<file path="src/rtl/i2c_master_tx.sv">
// Write-only I2C controller: START/repeated-START/STOP generation, MSB-first byte
// shifting and ACK sampling, paced in SCL quarter-periods of DIV system clocks.
module i2c_master_tx #(
  parameter int unsigned DIV = 4
) (
  input  logic       clk,
  input  logic       rst,
  input  logic       cmd_valid,
  output logic       cmd_ready,
  input  logic       cmd_start,
  input  logic       cmd_stop,
  input  logic [7:0] cmd_data,
  input  logic       sda_in,
  output logic       scl_out,
  output logic       sda_out,
  output logic       busy,
  output logic       done,
  output logic       nack
);

  localparam int unsigned CW = (DIV > 1) ? $clog2(DIV) : 1;
  localparam logic [CW-1:0] CNT_LAST = CW'(DIV - 1);

  typedef enum logic [2:0] {
    S_IDLE  = 3'd0,
    S_START = 3'd1,
    S_DATA  = 3'd2,
    S_ACK   = 3'd3,
    S_HOLD  = 3'd4,
    S_STOP  = 3'd5
  } state_e;

  state_e        st_q, st_d;
  logic [CW-1:0] cnt_q, cnt_d;
  logic [1:0]    qtr_q, qtr_d;
  logic [2:0]    bit_q, bit_d;
  logic [7:0]    sh_q, sh_d;
  logic          stop_q, stop_d;
  logic          prev_scl_q, prev_scl_d;
  logic          scl_q, scl_d;
  logic          sda_q, sda_d;
  logic          ready_q, ready_d;
  logic          busy_q, busy_d;
  logic          done_q, done_d;
  logic          nack_q, nack_d;

  logic last_clk_c;
  logic end_phase_c;
  logic accept_c;

  always_ff @(posedge clk) begin
    if (rst) begin
      st_q       <= S_IDLE;
      cnt_q      <= '0;
      qtr_q      <= '0;
      bit_q      <= '0;
      sh_q       <= '0;
      stop_q     <= 1'b0;
      prev_scl_q <= 1'b1;
      scl_q      <= 1'b1;
      sda_q      <= 1'b1;
      ready_q    <= 1'b1;
      busy_q     <= 1'b0;
      done_q     <= 1'b0;
      nack_q     <= 1'b0;
    end else begin
      st_q       <= st_d;
      cnt_q      <= cnt_d;
      qtr_q      <= qtr_d;
      bit_q      <= bit_d;
      sh_q       <= sh_d;
      stop_q     <= stop_d;
      prev_scl_q <= prev_scl_d;
      scl_q      <= scl_d;
      sda_q      <= sda_d;
      ready_q    <= ready_d;
      busy_q     <= busy_d;
      done_q     <= done_d;
      nack_q     <= nack_d;
    end
  end

  // Next state, then outputs derived from the next state so the registered
  // line levels always describe the state being occupied in that cycle.
  always_comb begin
    st_d       = st_q;
    cnt_d      = cnt_q;
    qtr_d      = qtr_q;
    bit_d      = bit_q;
    sh_d       = sh_q;
    stop_d     = stop_q;
    prev_scl_d = prev_scl_q;
    nack_d     = nack_q;
    scl_d      = 1'b1;
    sda_d      = 1'b1;
    ready_d    = 1'b0;
    busy_d     = 1'b1;
    done_d     = 1'b0;

    last_clk_c  = (cnt_q == CNT_LAST);
    end_phase_c = last_clk_c && (qtr_q == 2'd3);
    accept_c    = cmd_valid && ready_q;

    if (st_q == S_START || st_q == S_DATA || st_q == S_ACK || st_q == S_STOP) begin
      cnt_d = last_clk_c ? '0 : CW'(cnt_q + 1'b1);
      if (last_clk_c) qtr_d = 2'(qtr_q + 2'd1);
    end

    case (st_q)
      S_IDLE: begin
        if (accept_c) begin
          sh_d       = cmd_data;
          stop_d     = cmd_stop;
          prev_scl_d = 1'b1;
          cnt_d      = '0;
          qtr_d      = '0;
          st_d       = S_START;
        end
      end
      S_HOLD: begin
        if (accept_c) begin
          sh_d       = cmd_data;
          stop_d     = cmd_stop;
          prev_scl_d = 1'b0;
          cnt_d      = '0;
          qtr_d      = '0;
          bit_d      = 3'd7;
          st_d       = cmd_start ? S_START : S_DATA;
        end
      end
      S_START: begin
        if (end_phase_c) begin
          bit_d = 3'd7;
          st_d  = S_DATA;
        end
      end
      S_DATA: begin
        if (end_phase_c) begin
          if (bit_q == 3'd0) st_d = S_ACK;
          else bit_d = 3'(bit_q - 3'd1);
        end
      end
      S_ACK: begin
        if (last_clk_c && qtr_q == 2'd2) nack_d = sda_in;
        if (end_phase_c) st_d = (nack_q || stop_q) ? S_STOP : S_HOLD;
      end
      S_STOP: begin
        if (end_phase_c) st_d = S_IDLE;
      end
      default: st_d = S_IDLE;
    endcase

    case (st_d)
      S_IDLE: begin
        ready_d = 1'b1;
        busy_d  = 1'b0;
      end
      S_HOLD: begin
        scl_d   = 1'b0;
        ready_d = 1'b1;
      end
      S_START: begin
        scl_d = (qtr_d == 2'd0) ? prev_scl_d : 1'b1;
        sda_d = (qtr_d < 2'd2);
      end
      S_DATA: begin
        scl_d = qtr_d[1];
        sda_d = sh_d[bit_d];
      end
      S_ACK: begin
        scl_d  = qtr_d[1];
        done_d = (qtr_d == 2'd3) && (cnt_d == CNT_LAST);
      end
      S_STOP: begin
        scl_d = (qtr_d != 2'd0);
        sda_d = (qtr_d == 2'd3);
      end
      default: begin
        ready_d = 1'b1;
        busy_d  = 1'b0;
      end
    endcase
  end

  assign cmd_ready = ready_q;
  assign scl_out   = scl_q;
  assign sda_out   = sda_q;
  assign busy      = busy_q;
  assign done      = done_q;
  assign nack      = nack_q;

endmodule
</file>
<file path="config.mk">
export PLATFORM = asap7
export DESIGN_NAME = i2c_master_tx
export DESIGN_NICKNAME = d
export VERILOG_FILES = /design/src/rtl/i2c_master_tx.sv
export SDC_FILE = /design/constraint.sdc
export NUM_CORES = 1
export LEC_CHECK = 0
export BUFFER_PORTS_ARGS = -buffer_cell BUFx2_ASAP7_75t_R
export CORE_UTILIZATION = 45
export CORNER = TC
export DETAILED_ROUTE_END_ITERATION = 8
export GPL_TIMING_DRIVEN = 1
export PLACE_DENSITY = 0.74
export SETUP_SLACK_MARGIN = 15.0
export SLEW_MARGIN = 20
export SYNTH_ARGS = -nofsm -noshare
export SYNTH_HDL_FRONTEND = slang
export SYNTH_SLANG_ARGS = --single-unit
export TNS_END_PERCENT = 50
</file>
<file path="constraint.sdc">
# times in ps, capacitances in fF
create_clock -name clk -period 410 [get_ports clk]
set_input_delay 20.5 -clock clk [delete_from_list [all_inputs] [get_ports clk]]
set_output_delay 20.5 -clock clk [all_outputs]
set_load 2 [all_outputs]
</file>
==> flow_metrics.env, run 1 <==
export IMPL_outcome="completed"
export IMPL_grt_max_degree=20
export IMPL_synth_ff_type="DFFHQNx1"
export IMPL_cts_buffers=3
export IMPL_cp_required_ps=454
export IMPL_p_switching_w=0.0000430
export IMPL_finalHoldViolations=0
export IMPL_synthTopCellsByArea="DFFHQNx1 (32%), NAND2x1 (5.6%), OA211x2 (5.5%)"
export IMPL_finalClockSkew_ps=6.42
export IMPL_critPathBufInv=1
export IMPL_nets=216
export IMPL_coreArea_um2=50.4
export IMPL_drive_above_1_share_pct=42.3
export IMPL_worst_setup_path_type="reg2reg"
export IMPL_fin_util_pct=52.2
export IMPL_overflow=0
export IMPL_antenna_cells=0
export IMPL_io_pins=20
export IMPL_power_density_mw_per_mm2=5580
export IMPL_final_min_clock_period_ps=356
export IMPL_wl_per_cell_um=1.65
export IMPL_start_util_pct=46.4
export IMPL_power_frac_comb_pct=20.2
export IMPL_fin_area_um2=26.3
export IMPL_crit_family="compound AO/OA/AOI/OAI gates"
export IMPL_cap_violations=0
export IMPL_fp_dieH_um=9.21
export IMPL_synthTopCellsByCount="DFFHQNx1 (26), INVx1 (20), NAND2x1 (15)"
export IMPL_clock_path_buffers=2
export IMPL_yosysMostFrequentCell="DFFHQNx1"
export IMPL_drv_slew=0
export IMPL_cts_tree="built"
export IMPL_synth_xor_area_share_pct=2.74
export IMPL_r2r_start="st_q[0]$_SDFF_PP0_"
export IMPL_synth_seq_area_share_pct=32.4
export IMPL_syn_inst=176
export IMPL_cp_max_fo=16
export IMPL_cts_setup_buffers=0
export IMPL_grt_pass1_vias=1553
export IMPL_synth_adder_area_share_pct=0
export IMPL_synth_async_sr_flop_share_pct=0
export IMPL_endpoint_kind="register"
export IMPL_yosys_cell_types_count=42
export IMPL_drt_initial_drc_count=66
export IMPL_synth_seq_cells=26
export IMPL_placed_cell_area_um2=25.3
export IMPL_crit_chain="INVx1 > OR4x2 > OAI21x1 > NOR3x1 > OA31x2 > AOI22x1 > AO211x2"
export IMPL_root_buffer="BUFx2"
export IMPL_rr_worst_depth=7
export IMPL_cpPeakStageDelay_ps=79
export IMPL_power_frac_seq_pct=57.0
export IMPL_yosysTopAreaCell="DFFHQNx1"
export IMPL_ys_warn_count=1
export IMPL_hold_path_class="in2reg"
export IMPL_h_tree_depth=1
export IMPL_routed_wl_um=417
export IMPL_fmax_ghz=2.81
export IMPL_cts_sinks=26
export IMPL_dieArea_um2=84.8
export IMPL_power_share_switching_pct=29.3
export IMPL_clkPwrFrac_pct=22.7
export IMPL_fin_setup_tns_ps=0
export IMPL_worstSetupStartpointType="register"
export IMPL_r2r_slack_ps=54
export IMPL_holdPathStages=3
export IMPL_drtPass1Iterations=4
export IMPL_synth_comb_area_leader="simple AND/OR/NAND/NOR gates"
export IMPL_arrival_ps=400
export IMPL_grt_usage_pct=6.03
export IMPL_rows=26
export IMPL_avgSynthCellArea_um2=0.133
export IMPL_wl_m2_um=163
export IMPL_die_x_um=9.21
export IMPL_min_from="rst"
export IMPL_drt_drc_violations_left=0
export IMPL_relSlewSlack_pct=62.3
export IMPL_cts_clk_slew_worst_paths_ps=46
export IMPL_postRouteAntennaNets=0
export IMPL_cp_startpoint="st_q[0]$_SDFF_PP0_"
export IMPL_worst_pin_slew_ps=121
export IMPL_timing_rr_end="sda_out$_SDFF_PP1_"
export IMPL_p_leak_nw=23.5
export IMPL_synth_simple_area_share_pct=31.1
export IMPL_period_share_pct=86.8
export IMPL_place_gp_congestion=0.505
export IMPL_hold_end="st_q[2]$_SDFF_PP0_"
export IMPL_vias=1693
export IMPL_syn2layout_area_growth_pct=12.5
export IMPL_portBuffers=19
export IMPL_intPower_w=0.000104
export IMPL_ir_drop_mv=1.24
export IMPL_crit_slowest_cell="DFFHQNx1"
export IMPL_dp_hpwl_um=311
export IMPL_yosysTopAreaCellShare_pct=32.4
export IMPL_dr_wl_m4_um=34
export IMPL_rsz0062_at_grt="no"
export IMPL_synth_nets=190
export IMPL_synth_compound_area_share_pct=24.3
export IMPL_grt_pass1_wl_um=664
export IMPL_dr_wl_m3_um=201
export IMPL_clkLatencyLatePin_ps=54
export IMPL_hold_worst_slack_ps=2.78
export IMPL_syn_area_um2=23.4
export IMPL_setup_viol_count_final=0
export IMPL_viasPerCell=6.69
area by class of cell:
cell class,instances,area (um2)
fill,268,24.1
multi-input combinational,118,13.6
sequential,26,7.58
timing repair buffer,32,2.38
tap,52,1.52
inverter,21,0.962
clock buffer,3,0.219
clock inverter,1,0.0729
how the worst max path moves through the flow:
stage	to	slack, ps	cells after the start
floorplan	sda_out$_SDFF_PP1_	96	8
global placement	sda_out$_SDFF_PP1_	61	7
detailed placement	sda_out$_SDFF_PP1_	57	7
CTS	sda_out$_SDFF_PP1_	55	7
global route	sda_out$_SDFF_PP1_	41	7
finish	sda_out$_SDFF_PP1_	54	7
flip-flops by register name, summed over array words and instances, names as in the netlist, 2 cells and up:
register	flops
sh_q	8
bit_q	3
st_q	3
cnt_q	2
qtr_q	2
power groups by stage:
stage / logic [W] / registers (W) / clock network, W
floorplan: 0.0000256 / 0.0000862 / 0
global route: 0.0000311 / 0.0000841 / 0.0000352
CTS: 0.0000296 / 0.0000838 / 0.0000334
detailed placement: 0.0000279 / 0.0000873 / 0
global placement: 0.0000277 / 0.0000873 / 0
finish: 0.0000297 / 0.0000838 / 0.0000334
worst min-delay path: stages:
cell and delay, ps:
BUFx2 13, BUFx2 22, NOR2x1 18
per-stage QoR:
stage / instances / power [W] / setup WS, ps
floorplan: 176 / 0.000112 / 95.7
global placement: 239 / 0.000115 / 60.9
detailed placement: 239 / 0.000115 / 56.9
CTS: 253 / 0.000147 / 55.0
global route: 253 / 0.000150 / 41.0
finish: 253 / 0.000147 / 54.0
timing repair:
| action | in CTS | in global routing |
|---|---|---|
| hold endpoints to repair | 14 | 0 |
| resized for setup | 0 | 0 |
| hold buffers | 10 | 0 |
metal layers:
metal  GRT usage [%]  vias to the layer above  share of wire [%]
M1                 -                      677                  -
M2              13.6                      909                 39
M3              11.8                       92                 48
M4              1.28                       15                8.2
M5              2.58                        0                4.1
M6                 0                        0                  0
M7                 0                        -                  0
cell families after synthesis:
logic type             count (synthesis)
AO/OA/AOI/OAI                         41
XOR/XNOR                               4
buffers and inverters                 32
flip-flops                            26
AND/OR/NAND/NOR                       73
cells in the final DEF (no fill, tap or decap), types with 2 or more instances in the layout:
cell	Yosys	layout
OR5x1	3	3
AND4x1	2	2
OR2x4	2	2
INVx1	20	20
NAND2x1	15	15
AND4x2	3	3
AOI21x1	2	2
OA211x2	11	11
NOR2x1	10	10
BUFx3	3	3
OA21x2	2	2
OA31x2	5	5
OR2x2	3	3
DFFHQNx1	26	26
OR3x1	5	5
AND3x1	9	9
XNOR2x2	2	2
OR4x1	5	5
AO31x2	2	2
OAI21x1	5	5
BUFx2	2	32
AO21x1	4	4
OR4x2	2	2
AND2x2	8	8
XOR2x2	2	2
NOR3x1	2	2
AO32x1	2	2
Power figures use the tool's default switching activity.
==> run 2: changes to the inputs <==
--- a/config.mk
+++ b/config.mk
@@ -10,7 +10,9 @@
 export CORNER = TC
 export DETAILED_ROUTE_END_ITERATION = 8
 export GPL_TIMING_DRIVEN = 1
+export MAX_ROUTING_LAYER = M5
 export PLACE_DENSITY = 0.74
+export RECOVER_POWER = 50
 export SETUP_SLACK_MARGIN = 15.0
 export SLEW_MARGIN = 20
 export SYNTH_ARGS = -nofsm -noshare
==> run 2 against run 1 <==
Die area stayed put; cell count unchanged; power grew 1.3%; critical path type unchanged; critical endpoint unchanged; hold slack better by 0.92 ps; clock power up 6%.
==> flow_metrics.env, run 2 (synthesis gave the netlist of run 1 again) <==
export IMPL_worst_setup_path_type="reg2reg"
export IMPL_die_x_um=9.21
export IMPL_cts_sinks=26
export IMPL_drive_above_1_share_pct=41.8
export IMPL_coreArea_um2=50.4
export IMPL_cp_required_ps=451
export IMPL_root_buffer="BUFx2"
export IMPL_regMostFlops="sh_q"
export IMPL_syn2layout_area_growth_pct=12.5
export IMPL_fin_setup_tns_ps=0
export IMPL_viasPerCell=6.67
export IMPL_wl_per_cell_um=1.59
export IMPL_grt_max_degree=20
export IMPL_drt_initial_drc_count=60
export IMPL_fin_ws_ps=42.9
export IMPL_clkLatencyLatePin_ps=52
export IMPL_pre_cts_slack_ps=62.5
export IMPL_largest_reg_flops=8
export IMPL_outcome="completed"
export IMPL_cts_buffers=3
export IMPL_cts_tree="built"
export IMPL_final_min_clock_period_ps=367
export IMPL_cts_setup_buffers=0
export IMPL_rows=26
export IMPL_grt_pass1_vias=1552
export IMPL_period_share_pct=89.5
export IMPL_start_util_pct=46.4
export IMPL_cts_hold_buffers=10
export IMPL_cts_resized_gates=0
export IMPL_power_density_mw_per_mm2=5650
export IMPL_dp_hpwl_um=302
export IMPL_cp_max_fo=11
export IMPL_place_gp_congestion=0.539
export IMPL_top_regs="sh_q x8, bit_q x3, st_q x3"
export IMPL_dp_cells=239
export IMPL_grt_pass1_wl_um=673
export IMPL_nets=216
export IMPL_drt_drc_violations_left=0
export IMPL_ir_drop_mv=1.47
export IMPL_cap_violations=0
export IMPL_clock_path_buffers=2
export IMPL_endpoint_kind="register"
export IMPL_postRouteAntennaNets=0
export IMPL_worstSetupStartpointType="register"
export IMPL_antenna_cells=0
export IMPL_final_common_cell="BUFx2"
export IMPL_rsz0062_at_grt="no"
export IMPL_arrival_ps=408
export IMPL_io_pins=20
export IMPL_setup_viol_count_final=0
export IMPL_fp_dieH_um=9.21
export IMPL_portBuffers=19
export IMPL_finalHoldViolations=0
export IMPL_fin_util_pct=52.2
export IMPL_worst_pin_slew_ps=118
export IMPL_h_tree_depth=1
export IMPL_grt_usage_pct=7.84
export IMPL_power_w=0.000149
export IMPL_routed_wl_um=402
export IMPL_drv_slew=0
export IMPL_drtPass1Iterations=2
export IMPL_relSlewSlack_pct=63.3
export IMPL_finalClockSkew_ps=5.18
export IMPL_finalNonFillerCells=253
export IMPL_cts_clk_slew_worst_paths_ps=46
export IMPL_dieArea_um2=84.8
export IMPL_vias=1687
export IMPL_hold_path_class="in2reg"
export IMPL_final_cell_mix="BUFx2 (34), DFFHQNx1 (26), INVx1 (20)"
export IMPL_p_leak_nw=23.4
export IMPL_fmax_ghz=2.72
export IMPL_overflow=0
## run 2: changes by cell type in the layout (fill, tap and decap cells not counted), sizes merged
| cell | change |
|---|---|
| BUF | +1 |
| INV | -1 |
## run 2: per-stage QoR
| step | hold slack, ps | area [um2] |
|---|---|---|
| 6_report | 3.70 | 26.3 |
| 5_1_grt | 1.67 | 26.3 |
| 4_1_cts | 3.06 | 26.4 |
| 3_5_place_dp | 50.8 | 25.3 |
| 3_3_place_gp | 51.2 | 25.3 |
| 2_1_floorplan | 22.3 | 23.4 |
## run 2: final timing paths
kind | start | end | slack (ps) | cells past startpoint
setup / recovery | st_q[0]$_SDFF_PP0_ | sda_out$_SDFF_PP1_ | 43 | 7
hold / removal | rst | st_q[2]$_SDFF_PP0_ | 4 | 3
setup reg to reg | st_q[0]$_SDFF_PP0_ | sda_out$_SDFF_PP1_ | 43 | 7
hold reg to reg | sh_q[7]$_SDFF_PP0_ | sh_q[7]$_SDFF_PP0_ | 62 | 2
## run 2: final cells by class
cell class / instances / area (um2)
inverter: 21 / 0.962
multi-input combinational: 118 / 13.6
tap: 52 / 1.52
clock buffer: 4 / 0.335
sequential: 26 / 7.58
timing repair buffer: 32 / 2.35
fill: 275 / 24.1
## run 2: critical path: stages (launching register included)
cell	delay, ps
DFFHQNx1	80
INVx1	32
OR4x1	74
OAI21x1	60
NOR3x1	28
OA31x2	35
AOI22x1	16
AO211x2	29
## run 2: layer usage
layer	global-route usage [%]	wire, um	vias up
M3	11.5	189	75
M7	-	0	-
M2	14.2	173	921
M1	-	-	677
M4	0.951	22	14
M5	2.58	17	0
M6	-	0	0
## run 2: power by group
part           switching (W)  internal, W
Sequential        0.00000365    0.0000802
Combinational      0.0000148    0.0000148
Clock              0.0000233    0.0000120
==> run 3: changes to the inputs <==
--- a/config.mk
+++ b/config.mk
@@ -5,14 +5,13 @@
 export SDC_FILE = /design/constraint.sdc
 export NUM_CORES = 1
 export LEC_CHECK = 0
-export BUFFER_PORTS_ARGS = -buffer_cell BUFx2_ASAP7_75t_R
 export CORE_UTILIZATION = 45
 export CORNER = TC
 export DETAILED_ROUTE_END_ITERATION = 8
+export DONT_BUFFER_PORTS = 1
 export GPL_TIMING_DRIVEN = 1
 export MAX_ROUTING_LAYER = M5
-export PLACE_DENSITY = 0.74
-export RECOVER_POWER = 50
+export PLACE_DENSITY = 0.7
 export SETUP_SLACK_MARGIN = 15.0
 export SLEW_MARGIN = 20
 export SYNTH_ARGS = -nofsm -noshare
==> constraint.sdc (replaced) <==
# times in ps, capacitances in fF
create_clock -name clk -period 430 [get_ports clk]
set_input_delay 21.5 -clock clk [delete_from_list [all_inputs] [get_ports clk]]
set_output_delay 21.5 -clock clk [all_outputs]
set_load 2 [all_outputs]
==> run 3 against run 2 <==
Hold slack worse by 0.86 ps; maximum frequency is 0.90% lower; power down 6.8%; clock-buffer cell count shrank 1; sequential share of layout area rose by 0.67 points; register-to-register slack better by 17 ps; clock power down 12%; routed wire length rose by 4.7%; cell count shrank 3.2%; worst setup slack better by 17 ps; flip-flop and latch count unchanged; first-iteration DRC count up 37%; highest routed layer unchanged.
==> flow_metrics.env, run 3 (synthesis gave the netlist of run 1 again) <==
export IMPL_rr_worst_depth=7
export IMPL_ir_drop_mv=1.44
export IMPL_fin_setup_tns_ps=0
export IMPL_hold_path_class="in2reg"
export IMPL_overflow=0
export IMPL_grt_pass1_wl_um=700
export IMPL_timing_rr_end="sda_out$_SDFF_PP1_"
export IMPL_worst_setup_path_type="reg2reg"
export IMPL_period_share_pct=86.1
export IMPL_hold_worst_slack_ps=2.83
export IMPL_place_gp_congestion=0.562
export IMPL_p_leak_nw=23.0
export IMPL_power_frac_comb_pct=19.9
export IMPL_cp_max_fo=19
export IMPL_h_tree_depth=1
export IMPL_r2r_slack_ps=60
export IMPL_wl_per_cell_um=1.72
export IMPL_fp_dieH_um=9.21
export IMPL_dieArea_um2=84.8
export IMPL_drt_drc_violations_left=0
export IMPL_clock_path_buffers=2
export IMPL_drt_initial_drc_count=82
export IMPL_power_density_mw_per_mm2=5390
export IMPL_worstSetupStartpointType="register"
export IMPL_final_common_cell="DFFHQNx1"
export IMPL_setup_viol_count_final=0
export IMPL_dr_wl_m3_um=198
export IMPL_top_regs="sh_q x8, bit_q x3, st_q x3"
export IMPL_drtPass1Iterations=3
export IMPL_cts_resized_gates=0
export IMPL_power_w=0.000139
export IMPL_r2r_start="st_q[0]$_SDFF_PP0_"
export IMPL_regMostFlops="sh_q"
export IMPL_grt_usage_pct=8.13
export IMPL_largest_reg_flops=8
export IMPL_power_frac_seq_pct=57.7
export IMPL_io_pins=20
export IMPL_cts_clk_slew_worst_paths_ps=47
export IMPL_start_util_pct=46.4
export IMPL_portBuffers=0
export IMPL_endpoint_kind="register"
export IMPL_wl_m2_um=173
export IMPL_grt_max_degree=20
export IMPL_viasPerCell=6.68
export IMPL_syn2layout_area_growth_pct=9.98
export IMPL_finalClockSkew_ps=6.02
export IMPL_cap_violations=0
export IMPL_die_x_um=9.21
export IMPL_grt_pass1_vias=1563
export IMPL_power_share_switching_pct=28.7
export IMPL_finalHoldViolations=0
export IMPL_cts_buffers=3
export IMPL_vias=1636
export IMPL_dp_hpwl_um=309
export IMPL_dr_wl_m4_um=35
export IMPL_clkPwrFrac_pct=22.4
export IMPL_cp_startpoint="st_q[0]$_SDFF_PP0_"
export IMPL_coreArea_um2=50.4
export IMPL_cts_tree="built"
export IMPL_final_min_clock_period_ps=370
export IMPL_nets=208
export IMPL_drv_slew=0
export IMPL_clkLatencyLatePin_ps=53
export IMPL_ff_latch_area_um2=7.58
export IMPL_fillers=265
export IMPL_drive_above_1_share_pct=39.9
export IMPL_multi_input_area_um2=13.6
export IMPL_fmax_ghz=2.70
export IMPL_holdPathStages=3
export IMPL_cts_sinks=26
export IMPL_root_buffer="BUFx2"
export IMPL_postRouteAntennaNets=0
export IMPL_p_switching_w=0.0000398
export IMPL_relSlewSlack_pct=62.5
export IMPL_worst_pin_slew_ps=120
export IMPL_final_cell_mix="DFFHQNx1 (26), BUFx2 (25), INVx1 (20)"
export IMPL_min_from="cmd_start"
export IMPL_rsz0062_at_grt="no"
export IMPL_arrival_ps=424
export IMPL_cp_required_ps=484
export IMPL_intPower_w=0.0000988
export IMPL_routed_wl_um=421
export IMPL_hold_end="done$_SDFF_PP0_"
export IMPL_antenna_cells=0
export IMPL_rows=26
export IMPL_outcome="completed"
==> run 3: cell types whose count changed in the layout (fill, tap and decap cells not counted) <==
cell	change
BUFx2	-9
BUFx3	+1
BUFx4f	-1
INVx3	+1
OR4x1	-1
OR4x2	+1
==> run 3: routing by layer <==
metal | part of all wire (%) | global-route usage (%)
M2 | 41 | 14.6
M3 | 47 | 12.3
M4 | 8.3 | 1.47
M5 | 3.3 | 1.94
M6 | 0 | -
M7 | 0 | -
==> run 3: area by class of cell <==
cell class                      instances  share of cell area [%]
Timing Repair Buffer                   24                    6.92
Clock inverter                          1                   0.283
Tap cell                               52                    5.90
Sequential cell                        26                    29.5
Clock buffer                            3                   0.850
Multi-Input combinational cell        118                    52.8
Inverter                               21                    3.74
==> run 3: repair_timing <==
action / in CTS / in global routing
hold buffers: 22 / 0
setup buffers: 0 / 0
endpoints found under the hold margin: 17 / 0
==> run 3: worst max-delay path, cell delays in order, from the launching register on <==
cell and delay [ps]:
DFFHQNx1 80, INVx1 32, OR4x2 72, BUFx3 49
OR5x1 47, OA211x2 36, AO22x2 27, AO211x2 23
==> run 3: worst max-delay path by stage <==
stage / end / depth (start not counted) / slack [ps]
after floorplan: sda_out$_SDFF_PP1_ / 8 / 116
after global placement: sda_out$_SDFF_PP1_ / 7 / 75
after detailed placement: sda_out$_SDFF_PP1_ / 8 / 69
after CTS: sda_out$_SDFF_PP1_ / 7 / 63
final: sda_out$_SDFF_PP1_ / 7 / 60
after global routing: sda_out$_SDFF_PP1_ / 8 / 50
==> run 3: power groups by stage <==
stage | Clock (W) | Sequential [W] | Combinational (W)
floorplan | 0 | 0.0000822 | 0.0000244
global placement | 0 | 0.0000832 | 0.0000226
detailed placement | 0 | 0.0000832 | 0.0000229
CTS | 0.0000316 | 0.0000800 | 0.0000274
global route | 0.0000337 | 0.0000803 | 0.0000289
finish | 0.0000310 | 0.0000800 | 0.0000276
==> run 3: metrics by stage <==
stage	setup WS [ps]	cell area, um2	utilization [%]	instances
after floorplan	116	23.4	-	176
after global placement	75.4	23.8	47.3	219
after detailed placement	69.3	23.8	47.3	219
after CTS	63.3	25.7	51.0	245
after global routing	49.8	25.7	51.0	245
final	59.6	25.7	51.0	245
